<file path="config.mk">
export PLATFORM = ihp-sg13g2
export DESIGN_NAME = sigmoid_vec
export DESIGN_NICKNAME = d
export VERILOG_FILES = /design/src/rtl/sigmoid_vec.sv
export SDC_FILE = /design/constraint.sdc
export NUM_CORES = 2
export LEC_CHECK = 0
export BUFFER_PORTS_ARGS = -buffer_cell sg13g2_buf_1
export CELL_PAD_IN_SITES_DETAIL_PLACEMENT = 1
export CELL_PAD_IN_SITES_GLOBAL_PLACEMENT = 2
export CORE_ASPECT_RATIO = 1.5
export CORE_MARGIN = 30
export CORE_UTILIZATION = 40
export DETAILED_ROUTE_END_ITERATION = 8
export PLACE_DENSITY = 0.93
export SYNTH_ARGS = -nofsm -noshare
export SYNTH_HDL_FRONTEND = slang
export SYNTH_SLANG_ARGS = --single-unit
</file>
<file path="constraint.sdc">
create_clock -name clk -period 3.9 [get_ports clk]
set_input_delay 0.975 -clock clk [delete_from_list [all_inputs] [get_ports clk]]
set_output_delay 0.975 -clock clk [all_outputs]
set_load 0.01 [all_outputs]
</file>
<file path="src/rtl/sigmoid_vec.sv">
// sigmoid_vec
//    Multi-lane piecewise-quadratic sigmoid / tanh activation pipeline.
//    Every beat carries NUM_CH signed fixed-point samples plus a mode bit
//    (0 = sigmoid, 1 = tanh).  Three register stages, bubble-collapsing
//    valid/ready handshake, one beat per cycle when unstalled.
//
// Ports
//    clk      rising-edge clock
//    rst      synchronous active-high reset
//    i_data   packed input samples, lane k at [k*DATA_WIDTH +: DATA_WIDTH]
//    i_mode   0 = sigmoid, 1 = tanh, travels with its beat
//    i_valid  input beat valid
//    o_ready  block can accept a beat this cycle
//    o_data   packed results, same layout as i_data
//    o_valid  output beat valid
//    i_ready  downstream accepts the output beat
//
// Optional build macro
//    SIGMOID_VEC_ROUND_EN  round-half-up at the final truncation instead of
//                          floor, saturating to +1.0 (and -1.0 in tanh mode).

module sigmoid_vec #(
   parameter int DATA_WIDTH = 16,
   parameter int FRAC_BITS  = 10,
   parameter int NUM_CH     = 4
) (
   input  logic                         clk,
   input  logic                         rst,
   input  logic [NUM_CH*DATA_WIDTH-1:0] i_data,
   input  logic                         i_mode,
   input  logic                         i_valid,
   output logic                         o_ready,
   output logic [NUM_CH*DATA_WIDTH-1:0] o_data,
   output logic                         o_valid,
   input  logic                         i_ready
);

   if (DATA_WIDTH - FRAC_BITS < 4) begin : g_param_check
      $error("sigmoid_vec: DATA_WIDTH-FRAC_BITS must be at least 4");
   end

   // WW: sample sign-extended by two bits so that 2x and |2x| never overflow.
   // MW: offset |1 -/+ x/4| with FRAC_BITS+2 fractional bits, range [0, 1].
   // SW: square of the offset plus one headroom bit for the constant 2^(2F+5).
   // TW: signed working width for the tanh rescale and rounding.
   localparam int WW    = DATA_WIDTH + 2;
   localparam int MW    = FRAC_BITS + 3;
   localparam int SW    = 2*FRAC_BITS + 6;
   localparam int TW    = 2*FRAC_BITS + 8;
   localparam int SHIFT = FRAC_BITS + 5;

   localparam logic [WW-1:0]        LIMIT   = WW'(1) << (FRAC_BITS + 2);
   localparam logic [SW-1:0]        ONE_N   = SW'(1) << (2*FRAC_BITS + 5);
   localparam logic signed [TW-1:0] ONE_N_T = signed'(TW'(1) << (2*FRAC_BITS + 5));
   localparam logic signed [TW-1:0] ONE_OUT = signed'(TW'(1) << FRAC_BITS);
`ifdef SIGMOID_VEC_ROUND_EN
   localparam logic signed [TW-1:0] HALF_LSB = signed'(TW'(1) << (FRAC_BITS + 4));
`endif

   // In units of 2^-(F+2) the offset is 2^(F+2) - |s| for both signs of x.
   // Samples beyond +/-4 get a zero offset, which makes the later stages
   // produce exactly 0 (negative side) or 1 (positive side).
   function automatic logic [MW:0] stage1_lane(input logic [DATA_WIDTH-1:0] samp,
                                               input logic                  tanh_mode);
      logic [WW-1:0] wide;
      logic [WW-1:0] mag;
      wide = {{2{samp[DATA_WIDTH-1]}}, samp};
      if (tanh_mode) wide = {wide[WW-2:0], 1'b0};
      mag = wide[WW-1] ? -wide : wide;
      if (mag > LIMIT) return {wide[WW-1], {MW{1'b0}}};
      return {wide[WW-1], MW'(LIMIT - mag)};
   endfunction

   // The square carries 2F+4 fractional bits; halving adds one more, so the
   // sigmoid value scaled by 2^(2F+5) is an exact integer n.  tanh is then
   // 2n - 2^(2F+5) on the same scale, and one arithmetic shift is the floor.
   function automatic logic [DATA_WIDTH-1:0] stage3_lane(input logic [SW-1:0] sq,
                                                         input logic          neg,
                                                         input logic          tanh_mode);
      logic [SW-1:0]        n;
      logic signed [TW-1:0] t;
      logic signed [TW-1:0] q;
      n = neg ? sq : ONE_N - sq;
      t = signed'(TW'(n));
      if (tanh_mode) t = (t <<< 1) - ONE_N_T;
`ifdef SIGMOID_VEC_ROUND_EN
      t = t + HALF_LSB;
`endif
      q = t >>> SHIFT;
      if (q > ONE_OUT)       q = ONE_OUT;
      else if (q < -ONE_OUT) q = -ONE_OUT;
      return DATA_WIDTH'(q);
   endfunction

   logic                       s1_valid_q, s1_valid_d;
   logic                       s1_mode_q,  s1_mode_d;
   logic [NUM_CH-1:0]          s1_neg_q,   s1_neg_d;
   logic [NUM_CH-1:0][MW-1:0]  s1_m_q,     s1_m_d;

   logic                       s2_valid_q, s2_valid_d;
   logic                       s2_mode_q,  s2_mode_d;
   logic [NUM_CH-1:0]          s2_neg_q,   s2_neg_d;
   logic [NUM_CH-1:0][SW-1:0]  s2_sq_q,    s2_sq_d;

   logic                         s3_valid_q, s3_valid_d;
   logic [NUM_CH*DATA_WIDTH-1:0] s3_data_q,  s3_data_d;

   logic adv1, adv2, adv3;

   // A stage advances when it is empty or the stage after it advances;
   // stage 3 advances when empty or being drained downstream.
   assign adv3    = ~s3_valid_q | i_ready;
   assign adv2    = ~s2_valid_q | adv3;
   assign adv1    = ~s1_valid_q | adv2;
   assign o_ready = ~rst & adv1;
   assign o_valid = s3_valid_q;
   assign o_data  = s3_data_q;

   // Valids move whenever their stage advances; data registers only load
   // when a real beat enters, so idle cycles leave them untouched.
   always_comb begin
      s1_valid_d = adv1 ? i_valid : s1_valid_q;
      s1_mode_d  = s1_mode_q;
      s1_neg_d   = s1_neg_q;
      s1_m_d     = s1_m_q;
      s2_valid_d = adv2 ? s1_valid_q : s2_valid_q;
      s2_mode_d  = s2_mode_q;
      s2_neg_d   = s2_neg_q;
      s2_sq_d    = s2_sq_q;
      s3_valid_d = adv3 ? s2_valid_q : s3_valid_q;
      s3_data_d  = s3_data_q;

      if (adv1 && i_valid) begin
         s1_mode_d = i_mode;
         for (int k = 0; k < NUM_CH; k++) begin
            {s1_neg_d[k], s1_m_d[k]} = stage1_lane(i_data[k*DATA_WIDTH +: DATA_WIDTH], i_mode);
         end
      end

      if (adv2 && s1_valid_q) begin
         s2_mode_d = s1_mode_q;
         s2_neg_d  = s1_neg_q;
         for (int k = 0; k < NUM_CH; k++) begin
            s2_sq_d[k] = SW'(s1_m_q[k]) * SW'(s1_m_q[k]);
         end
      end

      if (adv3 && s2_valid_q) begin
         for (int k = 0; k < NUM_CH; k++) begin
            s3_data_d[k*DATA_WIDTH +: DATA_WIDTH] = stage3_lane(s2_sq_q[k], s2_neg_q[k], s2_mode_q);
         end
      end
   end

   // Reset discards every in-flight beat and zeroes the output register.
   always_ff @(posedge clk) begin
      if (rst) begin
         s1_valid_q <= 1'b0;
         s1_mode_q  <= 1'b0;
         s1_neg_q   <= '0;
         s1_m_q     <= '0;
         s2_valid_q <= 1'b0;
         s2_mode_q  <= 1'b0;
         s2_neg_q   <= '0;
         s2_sq_q    <= '0;
         s3_valid_q <= 1'b0;
         s3_data_q  <= '0;
      end else begin
         s1_valid_q <= s1_valid_d;
         s1_mode_q  <= s1_mode_d;
         s1_neg_q   <= s1_neg_d;
         s1_m_q     <= s1_m_d;
         s2_valid_q <= s2_valid_d;
         s2_mode_q  <= s2_mode_d;
         s2_neg_q   <= s2_neg_d;
         s2_sq_q    <= s2_sq_d;
         s3_valid_q <= s3_valid_d;
         s3_data_q  <= s3_data_d;
      end
   end

endmodule
</file>
==> out/qor.txt <==
Routing usage on Metal2: 0.2911
FF-to-FF path depth: 27
Worst Skew: 13.52 ps
Routed len/inst: 28.39 um
Max-fanout violation count: 0
Final Hold Viols: 0
Rel. slew slack: 0.7399
Total CTS buffers: 32
CORE AREA: 0.1790 mm2
Worst reg2reg setup slack: 140 ps
Final setup TNS: 0 ps
Initial drt markers: 3461
Post-synth cell types: 44
Buffers on Ports: 134
WP data required: 4050 ps
Die area: 0.2351 mm2
Root Driver: buf_16
Mapped Avg Cell Area: 10.99 um2
Number of global-route vias before repair: 43008
Overflow after GRT: 0
Ys flop type: dfrbpq_1
Worst Hold Path Cells: 2
Die Wd: 406.0 um
Synth Cell Area: 0.07183 mm2
Sequential element share of the synthesized area: 0.1453
FP Rows: 137
Largest net degree at the start of global routing: 9
Power per cell area: 77.08 mW/mm2
Die H: 579.0 um
Post-synthesis register bit count: 213
WHS Endpoint: o_data[38]$_SDFFE_PP0P_
Leakage: 5924 nW
R2R Path End: s2_sq_q[73]$_SDFFE_PP0P_
Syn Inst Count: 6534
Post-Route WL: 199300 um
GR peak layer: Metal2
Final GP Congestion: 0.5230
Via density: 6.638
Initial Util: 0.4013
Post-route ant nets: 0
CP Class: flop to flop
Detailed placement HPWL: 164300 um
Most frequent cells in the layout: 934 x buf_1, 789 x nand2_1, 696 x o21ai_1, 598 x nor2_1, 541 x a21oi_1
Final min period: 3764 ps
CP Launch Type: flop
Synth warnings: 1
Max-slew violations: 0
Worst Hold Class: flop to flop
Initial antenna violation count: 16
Final net count: 7088
CP max FO: 7
Wire length on Metal3: 72640 um
Fin area: 0.07588 mm2
Global-route wire length before repair: 298000 um
Setup violations, final: 0
Grt Metal3 use: 0.1327
Worst-Skew Late Latency: 280 ps
Synth-to-Final Area Change: 5.643%
Max Cap Violations: 0
Total track usage: 0.1035
Htree depth: 2
Grt Metal4 use: 0.006599
Tapcells: 0
Clk sinks: 213
Fmax achieved: 265.7 MHz
Final Cycle Share: 0.9651
Critical Path AT: 3910 ps
Worst vdd ir: 0.007266 V
Via count: 46601
Hold buffer count at CTS: 0
Wl on Metal2: 111800 um
Critical R2R Launch: s1_m_q[29]$_SDFFE_PP0P_
Placed Area: 0.07207 mm2
CTS tree: built
Most common cell after layout, fill and taps aside: buf_1
Metal4 routed WL: 14370 um
Status: complete, no violations
Min-delay src: o_data[38]$_SDFFE_PP0P_
Ratio of cells with drive above 1 in the final layout: 0.04673
DRC viols: 0
Pre-Repair DR Iteration Count: 5
Num ports: 135
RSZ-0062 raised after global routing: yes
Max Root-Sink Buffers: 3
Slew @ Worst Pin: 652.3 ps
Critical Path Sink Type: flop
Reg clk slew, reported paths: 30 ps
layer usage:
| layer | part of all wire | up-vias |
|---|---|---|
| Metal1 | - | 22919 |
| Metal2 | 0.56 | 21810 |
| Metal3 | 0.36 | 1821 |
| Metal4 | 0.072 | 51 |
| Metal5 | 0.0024 | - |
synth_stat cells, drive strengths merged, types with 19 or more instances:
master	number	area, um2
a21oi	556	5071
nor4	61	707.6
a221oi	131	1901
and2	159	1446
nand3	204	1851
nand2b	209	1907
nor3	195	1776
inv	188	1041
buf	866	7991
and3	50	635.0
a21o	135	1716
o21ai	696	6314
nand2	818	5988
a22oi	191	2072
nand4	122	1328
nor2	611	4453
mux2	97	1760
and4	19	275.8
or3	38	484.4
nand3b	46	584.2
xnor2	450	6532
xor2	197	2859
dfrbpq	213	10430
nor2b	140	1277
or2	126	1143
what timing repair did:
| item | CTS | global route |
|---|---|---|
| setup endpoints to repair | 6 | 28 |
| setup buffers | 3 | 223 |
| pin swaps | 4 | 163 |
| cloned | 0 | 0 |
| resized for setup | 1 | 128 |
report_power, final:
part	total (mW)	internal [mW]	switching, mW
Clock	2.01	1.25	0.752
Sequential	3.05	3.02	0.0303
Combinational	0.795	0.267	0.528
final cells by class:
class | instances | area (um2)
fill | 14280 | 103100
multi-input combinational | 5266 | 52620
sequential | 213 | 10470
timing repair buffer | 1105 | 8675
tie | 213 | 1546
clock buffer | 34 | 1520
inverter | 188 | 1041
antenna | 1 | 5.443
flip-flops by register name, summed over array words and instances (netlist names), 4 cells and up:
register,count
s2_neg_q,4
o_data,48
s2_sq_q,100
s1_neg_q,4
s1_m_q,52
logic make-up after synthesis:
group                     Yosys count  share of synthesized area
xor gates and xnor gates          647                     0.1308
and+or+nand+nor                  2811                     0.3348
muxes                              99                    0.02557
DFF                               213                     0.1453
buffers and inverters            1054                     0.1258
AOI/OAI and AO/OA                1709                     0.2377
other                               1                  0.0001011
worst max-delay path: stages, from the launching register on:
cell and delay [ps]:
dfrbpq_2 230, buf_2 140, buf_1 140, nand2_1 90
xor2_1 160, xnor2_1 180, o21ai_1 160, buf_1 110
nand4_1 160, nand3_1 110, buf_4 120, nand4_1 110
buf_4 120, nand3b_1 50, a22oi_1 70, o21ai_1 160
o21ai_1 120, a221oi_1 200, nor2b_1 80, o21ai_1 180
nand3_1 130, a21o_1 160, a21o_1 130, a221oi_1 170
buf_1 110, o21ai_1 60, nand3b_1 90, a21oi_2 50
through the flow:
stage	cells	worst slack, ps	util	power (mW)	hold slack [ps]
final	7020	136.3	0.4240	5.849	292.4
after CTS	6796	-18.66	0.4114	5.833	299.1
after floorplan	6746	425.6	-	3.631	271.3
after global placement	6759	89.61	0.4027	3.822	282.7
after global routing	7019	-126.5	0.4240	6.030	319.4
after detailed placement	6759	-83.09	0.4027	3.844	291.1
worst max path at each step:
stage	endpoint	from	slack, ps
5_1_grt	s2_sq_q[102]$_SDFFE_PP0P_	s1_m_q[42]$_SDFFE_PP0P_	-130
6_report	s2_sq_q[73]$_SDFFE_PP0P_	s1_m_q[29]$_SDFFE_PP0P_	140
3_5_place_dp	s2_sq_q[73]$_SDFFE_PP0P_	s1_m_q[28]$_SDFFE_PP0P_	-80
2_1_floorplan	s2_sq_q[77]$_SDFFE_PP0P_	s1_m_q[35]$_SDFFE_PP0P_	430
3_3_place_gp	s2_sq_q[102]$_SDFFE_PP0P_	s1_m_q[41]$_SDFFE_PP0P_	90
4_1_cts	s2_sq_q[73]$_SDFFE_PP0P_	s1_m_q[29]$_SDFFE_PP0P_	-20
Power figures use the tool's default switching activity.
